===== config.mk =====
export PLATFORM = asap7
export DESIGN_NAME = skipring_sched
export DESIGN_NICKNAME = d
export VERILOG_FILES = /design/src/rtl/skipring_sched.sv
export SDC_FILE = /design/constraint.sdc
export NUM_CORES = 1
export LEC_CHECK = 0
export ABC_CLOCK_PERIOD_IN_PS = 360
export CORE_MARGIN = 1
export CORE_UTILIZATION = 55
export CORNER = TC
export CTS_BUF_LIST = BUFx16f_ASAP7_75t_R
export DETAILED_ROUTE_END_ITERATION = 10
export DONT_BUFFER_PORTS = 1
export GPL_TIMING_DRIVEN = 0
export HOLD_SLACK_MARGIN = 10.0
export PLACE_DENSITY = 0.82
export SYNTH_ARGS = -nofsm -noshare
export SYNTH_HDL_FRONTEND = slang
export SYNTH_SLANG_ARGS = --single-unit

===== constraint.sdc =====
# times in ps, capacitances in fF
create_clock -name iCLK -period 360 [get_ports iCLK]
set_input_delay 72 -clock iCLK [delete_from_list [all_inputs] [get_ports iCLK]]
set_output_delay 72 -clock iCLK [all_outputs]
set_load 0.5 [all_outputs]

===== src/rtl/skipring_sched.sv =====
// skipring_sched -- configuration sequencer for a skipring instance.
//
// Holds a DEPTH-entry table of (SEL, MASK, DWELL) entries and applies them to
// the ring in order. Each entry stays active for DWELL ring wraps. A wrap is
// one rising edge of the ring status iST. The sequence can stop after the last
// entry or loop back to entry 0.
//
// Ports
//   iCLK, iRST_N            clock, asynchronous active-low reset
//   iWR/iWADDR/iWSEL/
//   iWMASK/iWDWELL          table write port, accepted in any state
//   iSTART, iSTOP           start (honoured in IDLE only) and abort
//   iLAST, iLOOP            last entry index and loop enable, latched at start
//   iST                     ring status; each rising edge is one wrap
//   oSEL, oMASK, oE, oRST   ring configuration and control (registered)
//   oIDX                    active entry index
//   oBUSY, oDONE            sequencer busy, one-cycle completion pulse
module skipring_sched #(
  parameter  int unsigned LEN     = 16,
  parameter  int unsigned DEPTH   = 4,
  parameter  int unsigned DWELL_W = 16,
  localparam int unsigned AW      = $clog2(DEPTH)
) (
  input  logic               iCLK,
  input  logic               iRST_N,
  input  logic               iWR,
  input  logic [AW-1:0]      iWADDR,
  input  logic [LEN-1:0]     iWSEL,
  input  logic [LEN-1:0]     iWMASK,
  input  logic [DWELL_W-1:0] iWDWELL,
  input  logic               iSTART,
  input  logic               iSTOP,
  input  logic [AW-1:0]      iLAST,
  input  logic               iLOOP,
  input  logic               iST,
  output logic [LEN-1:0]     oSEL,
  output logic [LEN-1:0]     oMASK,
  output logic               oE,
  output logic               oRST,
  output logic [AW-1:0]      oIDX,
  output logic               oBUSY,
  output logic               oDONE
);

  localparam logic [1:0] S_IDLE = 2'd0;
  localparam logic [1:0] S_LOAD = 2'd1;
  localparam logic [1:0] S_RUN  = 2'd2;

  // Configuration table
  logic [LEN-1:0]     tbl_sel_q   [DEPTH];
  logic [LEN-1:0]     tbl_mask_q  [DEPTH];
  logic [DWELL_W-1:0] tbl_dwell_q [DEPTH];

  logic [1:0]         state_q, state_d;
  logic [AW-1:0]      idx_q,   idx_d;
  logic [AW-1:0]      last_q,  last_d;
  logic               loop_q,  loop_d;
  logic [LEN-1:0]     sel_q,   sel_d;
  logic [LEN-1:0]     mask_q,  mask_d;
  logic [DWELL_W-1:0] dwell_q, dwell_d;
  logic [DWELL_W-1:0] cnt_q,   cnt_d;
  logic               e_q,     e_d;
  logic               rst_q,   rst_d;
  logic               busy_q,  busy_d;
  logic               done_q,  done_d;
  logic               st_q;

  logic               wrap;
  logic               expire;

  assign wrap = iST & ~st_q;

  // Dwell expires on the wrap that brings the count to DWELL; a DWELL of 0
  // behaves as 1, so any wrap expires it.
  assign expire = (dwell_q <= DWELL_W'(1)) ? 1'b1
                                           : (cnt_q == (dwell_q - DWELL_W'(1)));

  always_ff @(posedge iCLK or negedge iRST_N) begin
    if (!iRST_N) begin
      for (int unsigned i = 0; i < DEPTH; i++) begin
        tbl_sel_q[i]   <= '0;
        tbl_mask_q[i]  <= '0;
        tbl_dwell_q[i] <= '0;
      end
    end else if (iWR) begin
      tbl_sel_q[iWADDR]   <= iWSEL;
      tbl_mask_q[iWADDR]  <= iWMASK;
      tbl_dwell_q[iWADDR] <= iWDWELL;
    end
  end

  always_comb begin
    state_d = state_q;
    idx_d   = idx_q;
    last_d  = last_q;
    loop_d  = loop_q;
    sel_d   = sel_q;
    mask_d  = mask_q;
    dwell_d = dwell_q;
    cnt_d   = cnt_q;
    e_d     = e_q;
    rst_d   = rst_q;
    busy_d  = busy_q;
    done_d  = 1'b0;

    case (state_q)
      S_IDLE: begin
        e_d   = 1'b0;
        rst_d = 1'b1;
        if (iSTART) begin
          state_d = S_LOAD;
          idx_d   = '0;
          last_d  = iLAST;
          loop_d  = iLOOP;
          busy_d  = 1'b1;
          cnt_d   = '0;
        end
      end
      S_LOAD: begin
        if (iSTOP) begin
          state_d = S_IDLE;
          busy_d  = 1'b0;
          e_d     = 1'b0;
          rst_d   = 1'b1;
        end else begin
          // Reads the registered table, so a same-cycle write to this
          // address is seen only at the entry's next load.
          sel_d   = tbl_sel_q[idx_q];
          mask_d  = tbl_mask_q[idx_q];
          dwell_d = tbl_dwell_q[idx_q];
          cnt_d   = '0;
          e_d     = 1'b1;
          rst_d   = 1'b0;
          state_d = S_RUN;
        end
      end
      S_RUN: begin
        if (iSTOP) begin
          state_d = S_IDLE;
          busy_d  = 1'b0;
          e_d     = 1'b0;
          rst_d   = 1'b1;
          cnt_d   = '0;
        end else if (wrap) begin
          if (expire) begin
            cnt_d = '0;
            e_d   = 1'b0;
            rst_d = 1'b1;
            if (idx_q == last_q) begin
              if (loop_q) begin
                idx_d   = '0;
                state_d = S_LOAD;
              end else begin
                state_d = S_IDLE;
                busy_d  = 1'b0;
                done_d  = 1'b1;
              end
            end else begin
              idx_d   = idx_q + AW'(1);
              state_d = S_LOAD;
            end
          end else begin
            cnt_d = cnt_q + DWELL_W'(1);
          end
        end
      end
      default: begin
        state_d = S_IDLE;
        busy_d  = 1'b0;
        e_d     = 1'b0;
        rst_d   = 1'b1;
      end
    endcase
  end

  always_ff @(posedge iCLK or negedge iRST_N) begin
    if (!iRST_N) begin
      state_q <= S_IDLE;
      idx_q   <= '0;
      last_q  <= '0;
      loop_q  <= 1'b0;
      sel_q   <= '0;
      mask_q  <= '0;
      dwell_q <= '0;
      cnt_q   <= '0;
      e_q     <= 1'b0;
      rst_q   <= 1'b1;
      busy_q  <= 1'b0;
      done_q  <= 1'b0;
      st_q    <= 1'b0;
    end else begin
      state_q <= state_d;
      idx_q   <= idx_d;
      last_q  <= last_d;
      loop_q  <= loop_d;
      sel_q   <= sel_d;
      mask_q  <= mask_d;
      dwell_q <= dwell_d;
      cnt_q   <= cnt_d;
      e_q     <= e_d;
      rst_q   <= rst_d;
      busy_q  <= busy_d;
      done_q  <= done_d;
      st_q    <= iST;
    end
  end

  assign oSEL  = sel_q;
  assign oMASK = mask_q;
  assign oE    = e_q;
  assign oRST  = rst_q;
  assign oIDX  = idx_q;
  assign oBUSY = busy_q;
  assign oDONE = done_q;

endmodule

; Word-level counts from Yosys, hierarchy flattened
; Cells that the tools add are included.
[totals]
reg_bits = 268
latch_bits = 0
mem_bits_rw = 0
romBits = 0
in_bits = 59
wordCells = 123
mem_count = 0
[classes]
add_sub_neg = 3
multipliers = 0
n_div = 0
order_cmp = 4
n_eq_ne = 15
n_shift = 0
mux = 60
bitwise = 5
reduce_logical = 11
[ops]
columns = operator, n
row1 = bitwise mux 64 bit, 3
row2 = 2-to-1 mux 16 bit, 12
row3 = binary-select mux 16 bit (select 2 bit), 3
row4 = case mux 16 bit (3 select lines), 1
row5 = demux 16 bit (select 2 bit), 1
row6 = 2-to-1 mux 2 bit, 12
row7 = 2-to-1 mux 1 bit, 23
row8 = adder 16 x 1 -> 16 bit (second input constant), 1
row9 = == test 16 bit, 1
row10 = <= comparator 16 x 1 -> 1 bit (second input constant), 1
row11 = subtractor 16 x 1 -> 16 bit (second input constant), 1
row12 = != test 3 bit (second input constant), 5
row13 = != test 2 bit (second input constant), 6
row14 = AND reduction 6 bit, 2
row15 = >= comparator 3 bit (second input constant), 2
row16 = NOT 2 -> 3 bit, 2
row17 = case mux 2 bit (3 select lines), 1
row18 = AND reduction 2 bit, 3
row19 = case mux 1 bit (2 select lines), 2
row20 = case mux 2 bit (2 select lines), 1
row21 = AND reduction 4 bit, 1
row22 = less-than comparator 3 x 1 -> 1 bit (second input constant), 1
row23 = case mux 1 bit (3 select lines), 1
row24 = AND reduction 3 bit, 1
row25 = 10 further kinds, 11

; Longest topological paths before layout
; Gate-level depths: netlist of the first run.
[depth]
depth_word = 7
ltp_mapped = 12
mapped_depth_nobuf = 8

; Worst setup path before layout of the first run
; OpenSTA, ideal clock, no wires.
[synth_timing]
path_type = reg-to-reg
start = register state_q[0]
end = register cnt_q[15]
setup_ps = 18.5
arrival_ps = 389.0
required_time_ps = 341.5
slack_ps = -47.5
stages_incl_launch_ff = 9
n_path_buf = 0
path_cell_list = DFFASRHQNx1 INVx1 AO22x2 OR5x1 OR4x1 OR3x1 OR4x1 XOR2x2 AND2x4
[synth_via]
elab_chain_cells = 3
elab_cells_between_ends = 9
classes_between = eq/ne: 5 / mux: 1 / reduce/logical: 3
[synth_rtl]
columns = element, line
row1 = "start, declared", 54  ; logic [1:0] state_q, state_d;
row2 = "start signal, assigned", 192  ; state_q <= state_d;
row3 = == test 2 bit (tied with other cells), 106  ; case (state_q)
row4 = != test 3 bit (no line) (tied with other cells), n/a
row5 = AND reduction 4 bit (no line), n/a
row6 = "end signal, assigned", 199  ; cnt_q <= cnt_d;
row7 = "end, declared", 61  ; logic [DWELL_W-1:0] cnt_q, cnt_d;
; Parallel ways exist; a longest one is shown, timed or not.
; A chain may end at the register's enable or synchronous reset.

; Final worst setup path of the first run
[layout_timing]
start = register dwell_q[1]
end = register idx_q[1], in the netlist oIDX[1]
[layout_via]
elab_chain_cells = 5
elab_cells_between_ends = 6
classes_between = add/sub: 1 / order compare: 1 / eq/ne: 2 / mux: 1 / reduce/logical: 1
[layout_rtl]
columns = element, line
row1 = "start, declared", 60  ; logic [DWELL_W-1:0] dwell_q, dwell_d;
row2 = "start signal, assigned", 198  ; dwell_q <= dwell_d;
row3 = subtractor 16 x 1 -> 16 bit, 76  ; : (cnt_q == (dwell_q - DWELL_W'(1)));
row4 = == test 16 bit, 76
row5 = 2-to-1 mux 1 bit (*), 75  ; assign expire = (dwell_q <= DWELL_W'(1)) ? 1'b1
row6 = != test 2 bit (no line) (*), n/a
row7 = AND reduction 6 bit (no line) (*), n/a
row8 = "end signal, assigned", 193  ; idx_q <= idx_d;
row9 = "end, declared", 55  ; logic [AW-1:0] idx_q, idx_d;
; Every way passes the cells marked *; elsewhere a longest branch is shown, timed or not.

==> metrics, run 1 <==
post-route cell area approximately 230 um^2; cts bufs inserted 16; Cells after Synth ~1300; Finished Layout Cells between 1500 and 2000; Post-Route WL 4345 um; grt ovf 0; ys async rst share between 90% and 100%; top cell type's share of synthesized area roughly half; die area ~440 um^2; final hold violation count 0; GR Util M4 under 10%; Cell variety after synth 32; YS warnings 1; Critical Path Source Type flop; grt M3 use 24.78%; drt drc 0; most used cell, CP BUFx6f; # setup viols final 24; worst slew pin tran 227.6 ps; Post-Syn Area slightly below 200 um^2; # port buffers 0; Syn Area/Cell around 0.15 um^2; fin crit period about 400 ps; crit path max fanout 5; final period utilization 110.3%; placed insts 1753; DR WL M4 between 600 and 700 um; worst path cell trace BUFx6f > AND4x2 > BUFx6f > BUFx6f > AO21x1 > AND4x1 > AND5x1 > AND4x1 > OR3x1 > BUFx6f > BUFx12f > AND2x4 > AO32x1; VDD IR max roughly 4.7 mV; Slew Viols, Final 0; DR iter-0 viols between 400 and 500; DRT Pass-1 Iters 4; headroom to the max-slew limit slightly below 30%; drt wl/cell 2.329 um; worst path required time approximately 410 ps; Area contributors post-synth DFFASRHQNx1, AO21x1, NOR2x1; root buf cell BUFx16f; GRT Overall Usage a little under an eighth; PnR worst setup slack -37.24 ps; RD Place Congestion 0.5703; clk buf depth 3; RSZ-0062 raised after global routing yes; H-Tree Level Count 1; Initial Util between 50% and 60%; leakage between 100 and 150 nW; clk_skew 7.352 ps; largest net degree at the start of global routing roughly 150; placed cell area roughly 210 um^2; busiest grt layer M2; CP peak stage delay about 59 ps; slowest CP cell DFFASRHQNx1; first-pass GRT wire length between 6000 and 7000 um; Vias per Instance between 7 and 8; M2 usage between 20% and 30%; main flop type after synthesis DFFASRHQNx1; Post-DP HPWL 2872 um; Layout area overhead 15.02%; CORE AREA between 300 and 400 um^2; outcome finished, violations left; Clock Sinks around 270; Post-synth top cells DFFASRHQNx1, AO21x1, NOR2x1; Clock transition at path regs about 15 ps; crit-path leading delay family simple AND/OR/NAND/NOR gates; fmax about 2500 MHz; via count of the first global-routing pass 12450; Worst Path Buf+Inv 5; CTS tree built; Core Rows 69; Critical Path AT roughly 450 ps; share of layout cells above drive strength 1 roughly 25%; power density over cell area between 10000 and 15000 nW/um^2; register area share after synthesis just over 50%; violated checks setup timing; Die Ht roughly 21 um; later-pin clock latency in the skew report about 71 ps; HP Class primary input to async pin; Nets approximately 1800; post-route ant nets 0; count leader, synth DFFASRHQNx1; Crit Path Category flop to flop; pre-CTS setup slack -77.28 ps; M2 Routed Length about 1400 um; number of synthesized register bits approximately 270; routed wl M3 ~2200 um; post-layout util 64.61%; die width around 21 um; number of diodes 0; Yosys top cell by area DFFASRHQNx1; Via Count between 10000 and 15000; max_cap viols 0; Ports 97; Worst setup EP type flop
[worst paths after layout]
path / startpoint / endpoint / slack, ps / cells after the start
worst max-delay path: dwell_q[1] / oIDX[1] / -37 / 13
worst min-delay path: iRST_N / tbl_mask_q[0] / 7 / 1
worst max register to register: dwell_q[1] / oIDX[1] / -37 / 13
worst min register to register: oE / oE / 60 / 1
max in group asynchronous: iRST_N / oMASK[11] / 212 / 2
min in group iCLK: iWMASK[6] / tbl_mask_q[22] / 18 / 3
[stage by stage]
| step | total power, mW | hold slack, ps | TNS, ps |
|---|---|---|---|
| detailed placement | 2.375 | 59.46 | -1289 |
| global placement | 2.356 | 58.69 | -1188 |
| floorplan | 2.220 | 45.33 | -596.3 |
| finish | 3.115 | 7.319 | -672.1 |
| global route | 3.208 | 12.17 | -910.0 |
| CTS | 3.089 | 14.36 | -578.3 |
[area by class of cell]
type                       instances  area (um^2)
timing repair buffer              92        8.325
sequential                       268        101.6
tap                              138        4.024
clock buffer                      17        5.453
fill                            1758        124.6
multi-input combinational        863        83.59
buffer                            93        7.144
inverter                         121        5.307
clock inverter                     6       0.3353
tie                              268        11.72
[layout by cell type, fill, tap and decap left out, drive strengths merged, types with 9 or more instances in the layout]
cell type,Yosys,final
OA21,42,42
OR2,23,23
AO21,228,228
OAI21,9,9
OR3,42,42
NAND2,82,82
DFFASRHQN,268,268
XNOR2,20,20
XOR2,14,14
OA211,85,85
NOR2,196,196
AND4,20,20
AND2,42,42
INV,121,127
BUF,95,202
AOI21,17,17
TIEHI,1,268
AND3,23,23
[state kept, by name, indices dropped and copies added, names as in the netlist, 2 cells and up]
| signal | count |
|---|---|
| last_q | 2 |
| dwell_q | 16 |
| oSEL | 16 |
| tbl_mask_q | 64 |
| oMASK | 16 |
| cnt_q | 16 |
| state_q | 2 |
| oIDX | 2 |
| tbl_dwell_q | 64 |
| tbl_sel_q | 64 |
[per-layer routing]
metal,vias to the layer above,share of wire (%)
M5,0,2.1
M6,0,0
M1,4927,-
M7,-,0
M2,7541,33
M3,1194,50
M4,79,15
[repair_timing]
| item | 4_1_cts | 5_1_grt |
|---|---|---|
| setup buffers | 28 | 5 |
| hold endpoints to repair | 306 | 0 |
| pin swaps | 8 | 9 |
| setup endpoints to repair | 24 | 25 |
| hold buffers | 57 | 0 |
| gates cloned | 1 | 0 |
[worst register-to-register path, delay by kind of cell (launching register included)]
kind,cells,stage delay (ps)
and+or+nand+nor,6,178
buffers and inverters,5,98
DFF,1,59
AOI/OAI and AO/OA,2,45
[cells by family after synthesis]
kind of cell | count (synthesis) | synth area share, %
flip-flops | 268 | 51.37
AO/OA/AOI/OAI | 386 | 19.17
AND/OR/NAND/NOR | 443 | 20.33
XOR/XNOR | 34 | 2.764
buffers and inverters | 216 | 6.347
other | 1 | 0.02212
[report_power, final]
group          switching, mW  leakage [nW]  internal, mW  total [mW]
Sequential             0.144          46.2          1.03        1.18
Clock                  0.300          8.98         0.330       0.630
Combinational          0.638          94.6         0.670        1.31
Total                   1.08           150          2.03        3.11
(Power assumes the default switching activity.)
==> run 2: changes to the inputs <==
- ABC_CLOCK_PERIOD_IN_PS: 360 -> 385
- PLACE_DENSITY: 0.82 -> 0.79
- SKIP_CTS_REPAIR_TIMING: unset -> 1
- clock period: 360 -> 385 ps (I/O delays scaled with it)
==> run 2 against run 1 <==
The flow finishes with violations (slew limit, setup timing). Critical path depth fell by 5. Routed wire length grew 1.4%. Via count rose by 1.3%. Hold slack got worse by 0.37 ps. Final cell count increased by 1.0%. Worst setup slack better by 2.7 ps. Sequential share of layout area is 0.27 points lower. Critical path type unchanged. Register-to-register slack gained 3 ps.
==> metrics, run 2 (synthesis results as in run 1) <==
commonest non-fill, non-tap cells in the layout DFFASRHQNx1, TIEHIx1, AO21x1; Post-DP HPWL 2887 um (+0.52%); sw power 1.031 mW (-4.7%); leakage 150.7 nW (+0.63%); Ports 97 (unchanged); later-pin clock latency in the skew report 71 ps (about the same); fin crit period 419.5 ps (+22.28 ps); filler instances 1784 (+1.5%); drt drc 0 (unchanged); sw frac 34.93% (+0.20 points); Sum Neg Setup Slack -459.3 ps (+212.8 ps); # setup viols final 23 (-4.2%); Reg2Reg Depth 8 (-5); grt ovf 0 (unchanged); VDD IR max 4.607 mV (-2.6%); GRT Overall Usage 11.60% (-0.27 points); CORE AREA 352.1 um^2 (unchanged); fmax 2384 MHz (-5.3%); largest net degree at the start of global routing 269 (+75%); Flop pwr share 37.6% (-0.2 points); Core Rows 69 (unchanged); post-route ant nets 0 (unchanged); largest registers tbl_dwell_q: 64 flops, tbl_mask_q: 64 flops, tbl_sel_q: 64 flops; worst hold slack 6.947 ps (-0.3718 ps); cts bufs inserted 16 (unchanged); crit path capture cnt_q[15]; placed insts 1753 (unchanged); number of diodes 0 (unchanged); max_cap viols 0 (unchanged); Post-Route WL 4407 um (+1.4%); clk_skew 7.549 ps (+0.1970 ps); drt wl/cell 2.338 um (+0.40%); violated checks slew limit, setup timing; Slew Viols, Final 65 (+65); Crit Path Category flop to flop; Layout area overhead 15.72%; outcome finished, violations left; HP Class primary input to async pin; post-layout util 65.00% (+0.39 points); root buf cell BUFx16f; clock share of power 20.7% (+0.5 points); Comb pwr share 41.7% (-0.3 points); die area 439.4 um^2 (unchanged); r2r setup slk -35 ps (+3 ps); Die Ht 20.96 um (unchanged); busiest grt layer M2; headroom to the max-slew limit -21.53% (-50 points); DR iter-0 viols 380 (-15%); PnR worst setup slack -34.52 ps (+2.717 ps); Worst setup EP type flop; via count of the first global-routing pass 11960 (-3.9%); power density over cell area 12900 nW/um^2 (-5.8%); share of layout cells above drive strength 1 26.33% (+0.87 points); worst path required time 437 ps (+27 ps); Initial Util 56.17% (unchanged); RD Place Congestion 0.5705 (about the same); Finished Layout Cells 1885 (+1.0%); clk buf depth 3 (unchanged); M2 usage 28.25% (-0.57 points); DRT Pass-1 Iters 4 (unchanged); CP startpoint state_q[0]; die width 20.96 um (unchanged); Clock transition at path regs 19 ps (+4 ps); Pint 1.921 mW (-5.5%); Vias per Instance 7.387 (+0.31%); # port buffers 0 (unchanged); Clock Sinks 268 (unchanged); final hold violation count 0 (unchanged); Nets 1797 (+0.84%); reg2reg start state_q[0]; Via Count 13920 (+1.3%); CTS tree built; final period utilization 109.0% (-1.4 points); RSZ-0062 raised after global routing yes; H-Tree Level Count 1 (unchanged); Critical Path Source Type flop; worst slew pin tran 388.9 ps (+161.3 ps); Critical Path AT 471 ps (+25 ps); first-pass GRT wire length 6503 um (-2.5%); grt M3 use 23.25% (-1.5 points); crit path max fanout 5 (unchanged); reg2reg end cnt_q[15]; GR Util M4 3.092% (+0.23 points)
==> run 2: metrics by stage <==
| step | area, um^2 | worst slack (ps) | power [mW] |
|---|---|---|---|
| after floorplan | 209.5 | -22.26 | 2.075 |
| after global placement | 213.5 | -46.71 | 2.203 |
| after detailed placement | 213.5 | -49.15 | 2.222 |
| after CTS | 219.7 | -51.44 | 2.822 |
| after global routing | 228.9 | -38.88 | 3.040 |
| final | 228.9 | -34.52 | 2.952 |
==> run 2: how the worst min path moves through the flow <==
stage,startpoint,endpoint,cells past startpoint
2_1_floorplan,iRST_N,oRST,0
3_3_place_gp,oE,oE,1
3_5_place_dp,oE,oE,1
4_1_cts,iST,st_q,0
5_1_grt,iWDWELL[11],tbl_dwell_q[11],1
6_report,iRST_N,tbl_dwell_q[8],1
==> run 2: layout make-up <==
type | count | area (um^2) | share of cell area, %
timing repair buffer | 105 | 8.996 | 3.930
clock buffer | 17 | 5.453 | 2.382
multi-input combinational | 863 | 83.72 | 36.58
tap | 138 | 4.024 | 1.758
buffer | 95 | 7.319 | 3.198
clock inverter | 10 | 0.7436 | 0.3249
inverter | 121 | 5.307 | 2.319
tie | 268 | 11.72 | 5.122
sequential | 268 | 101.6 | 44.39
==> run 2: power groups by stage <==
stage / sequential, mW / clock, mW / combinational (mW)
after floorplan: 1.11 / 0 / 0.966
after global placement: 1.13 / 0 / 1.08
after detailed placement: 1.13 / 0 / 1.09
after CTS: 1.12 / 0.611 / 1.10
after global routing: 1.12 / 0.637 / 1.28
final: 1.11 / 0.612 / 1.23
==> run 2: per-layer routing <==
metal  wire (um)  part of all wire (%)
M2          1478                    34
M3          2179                    49
M4           625                    14
M5           123                   2.8
M6             0                     0
M7             0                     0
==> run 2: worst max-delay path, cell delays in order, from the launching register on <==
cell         delay (ps)
DFFASRHQNx1          78
AND2x4               32
AO22x2               29
OR5x1                64
OR4x1                57
OR3x1                44
OR4x1                42
XOR2x2               36
AND2x4               18
==> run 3: changes to the inputs <==
- ABC_AREA: unset -> 1
==> run 3 against run 2 <==
The run still ends with slew limit, setup timing unresolved. Sequential power barely moved. Hold slack improved by 5.9 ps. Synthesized cell count fell by 0.82%. Flip-flop and latch count did not move. Via count fell by 2.7%. Fmax rose by 7.0%. Count of clock-buffer cells in the layout did not move. Routed wire length fell by 3.3%. Worst setup slack improved by 27 ps. First-iteration DRC count rose by 6.8%. Combinational power barely moved. Critical path type unchanged. Critical endpoint is now cnt_q[13]. Largest power group unchanged.
==> metrics, run 3 <==
top cell type's share of synthesized area 51.13% (-0.24 points); most common cell after layout, fill and taps aside AO21x1; Flop pwr share 37.1% (-0.5 points); max_cap viols 0 (unchanged); Critical Path AT 443 ps (-28 ps); CTS tree built; Cell variety after synth 30 (-6.3%); GRT Overall Usage 11.45% (-0.15 points); drt drc 0 (unchanged); Post-synth top cells AO21x1, DFFASRHQNx1, NOR2x1; number of diodes 0 (unchanged); Clock Sinks 268 (unchanged); outcome finished, violations left; sw frac 38.37% (+3.4 points); RD Place Congestion 0.5990 (+5.0%); Post-DP HPWL 2916 um (+0.98%); final hold violation count 0 (unchanged); clk_skew 5.351 ps (-2.198 ps); M2 Routed Length 1344 um (-9.1%); Die Ht 21.01 um (+0.21%); Initial Util 55.47% (-0.70 points); die width 21.01 um (+0.21%); worst hold path depth 1; HP Class primary input to flop; grt ovf 0 (unchanged); DR WL M4 543 um (-13%); Clock transition at path regs 17 ps (-2 ps); fmax 2550 MHz (+7.0%); CORE AREA 358.2 um^2 (+1.7%); Vias per Instance 7.300 (-1.2%); final period utilization 101.9% (-7.1 points); clk buf depth 3 (unchanged); count leader, synth AO21x1; headroom to the max-slew limit -2.829% (+19 points); Yosys top cell by area DFFASRHQNx1; post-route ant nets 0 (unchanged); Core Rows 70 (+1.4%); RSZ-0062 raised after global routing yes; ys async rst share 100.0% (unchanged); # port buffers 0 (unchanged); multi-input logic area 86.94 um^2 (+3.8%); YS warnings 1 (unchanged); later-pin clock latency in the skew report 70 ps (about the same); register area share after synthesis 51.13% (-0.24 points); PnR worst setup slack -7.126 ps (+27.39 ps); total power 3.000 mW (+1.6%); fin crit period 392.1 ps (-27.39 ps); commonest non-fill, non-tap cells in the layout AO21x1, DFFASRHQNx1, TIEHIx1; first-pass GRT wire length 6466 um (-0.57%); Area contributors post-synth DFFASRHQNx1, AO21x1, NOR2x1; H-Tree Level Count 1 (unchanged); min-delay src iWSEL[13]; share of layout cells above drive strength 1 19.06% (-7.3 points); filler instances 1796 (+0.67%); cts bufs inserted 17 (+1); DRT Pass-1 Iters 4 (unchanged); register area 101.6 um^2 (unchanged); number of synthesized register bits 268 (unchanged); Reg2Reg Depth 13 (+5); Ports 97 (unchanged); Layout area overhead 15.06%; worst path required time 436 ps (about the same); drt wl/cell 2.297 um (-1.8%); Via Count 13550 (-2.7%); largest registers tbl_dwell_q: 64 flops, tbl_mask_q: 64 flops, tbl_sel_q: 64 flops; sw power 1.151 mW (+12%); Pint 1.849 mW (-3.8%); die area 441.3 um^2 (+0.42%); Nets 1765 (-1.8%); DR iter-0 viols 406 (+6.8%); crit path max fanout 8 (+3); # setup viols final 16 (-30%); via count of the first global-routing pass 12150 (+1.5%); main flop type after synthesis DFFASRHQNx1; Sum Neg Setup Slack -79.19 ps (+380.1 ps); Crit Path Category flop to flop; root buf cell BUFx16f; Post-Syn Area 198.7 um^2 (+0.47%); largest net degree at the start of global routing 269 (unchanged); routed wl M3 2262 um (+3.8%); Slew Viols, Final 35 (-46%); worst slew pin tran 329.1 ps (-59.85 ps); reg2reg start dwell_q[1]; Syn Area/Cell 0.1486 um^2 (+1.3%); Worst setup EP type flop; Cells after Synth 1337 (-0.82%); VDD IR max 6.540 mV (+42%); Critical Path Source Type flop; power density over cell area 13120 nW/um^2 (+1.7%); Comb pwr share 42.0% (+0.3 points); clock share of power 20.9% (+0.2 points); post-layout util 63.82% (-1.2 points); CP startpoint dwell_q[1]; Post-Route WL 4263 um (-3.3%); leakage 149.2 nW (-0.98%); violated checks slew limit, setup timing
[run 3: cell types whose count changed after synthesis, moves of 15 or more]
cell	change
XOR2x2	+16
AO21x1	+159
OA211x2	-85
NOR2x1	-15
AND2x2	-27
OR2x2	-21
OAI21x1	+56
NAND2x1	+18
NOR2x2	+16
AND4x1	-17
OR3x1	-35
INVx1	-43
[run 3: cells by family (layout without fill, tap and decap cells)]
kind of cell    count (synthesis)  count (layout)  synth area share, %
compound gates                511             511                23.93
simple gates                  349             349                16.63
buf+inv                       170             282                5.217
flops                         268             268                51.13
xor+xnor                       38              38                3.082
other cells                     1             268              0.02201
[run 3: cell type report]
type	count	area share [%]
multi-input combinational	898	38.03
buffer	91	3.010
timing repair buffer	83	3.246
clock inverter	12	0.4464
inverter	79	1.537
tie	268	5.127
sequential	268	44.44
clock buffer	17	2.385
tap	140	1.786
[run 3: metrics by stage]
stage | worst slack [ps] | hold slack (ps) | cells | area, um^2
global route | -22.00 | 10.14 | 1856 | 228.6
finish | -7.126 | 12.89 | 1856 | 228.6
floorplan | -13.44 | 50.33 | 1604 | 210.4
global placement | -47.20 | 56.46 | 1744 | 214.5
CTS | -53.21 | -10.36 | 1773 | 220.9
detailed placement | -52.23 | 56.62 | 1744 | 214.5
[run 3: worst paths after layout]
check                                  to  slack, ps
max                             cnt_q[13]         -7
max reg2reg                     cnt_q[13]         -7
max in group asynchronous  tbl_mask_q[39]        109
min in group asynchronous              oE         16
min reg2reg                       oSEL[3]         56
min                         tbl_sel_q[45]         13
[run 3: power groups by stage]
stage | sequential, mW | clock (mW) | combinational, mW
3_3_place_gp | 1.13 | 0 | 1.13
4_1_cts | 1.12 | 0.628 | 1.15
5_1_grt | 1.12 | 0.649 | 1.32
2_1_floorplan | 1.11 | 0 | 1.02
3_5_place_dp | 1.13 | 0 | 1.15
6_report | 1.11 | 0.626 | 1.26
[run 3: critical path: stages (launching register included)]
cell and delay [ps]:
DFFASRHQNx1 78, NAND2x2 28, NOR2x2 33, NAND2x2 30
XNOR2x2 41, OAI21x1 13, NOR2x1 14, NAND2x1 16
NOR2x1 13, AOI21x1 21, AOI21x1 19, AND2x4 28
BUFx12f 23, NOR2x2 9
[run 3: per-layer routing]
metal / up-vias / GRT usage [%] / share of wire (%)
M4: 97 / 2.861 / 13
M7: - / 0 / 0
M1: 4876 / - / -
M2: 7520 / 25.68 / 32
M5: 0 / 2.358 / 2.7
M3: 1055 / 24.99 / 53
M6: 0 / 0 / 0
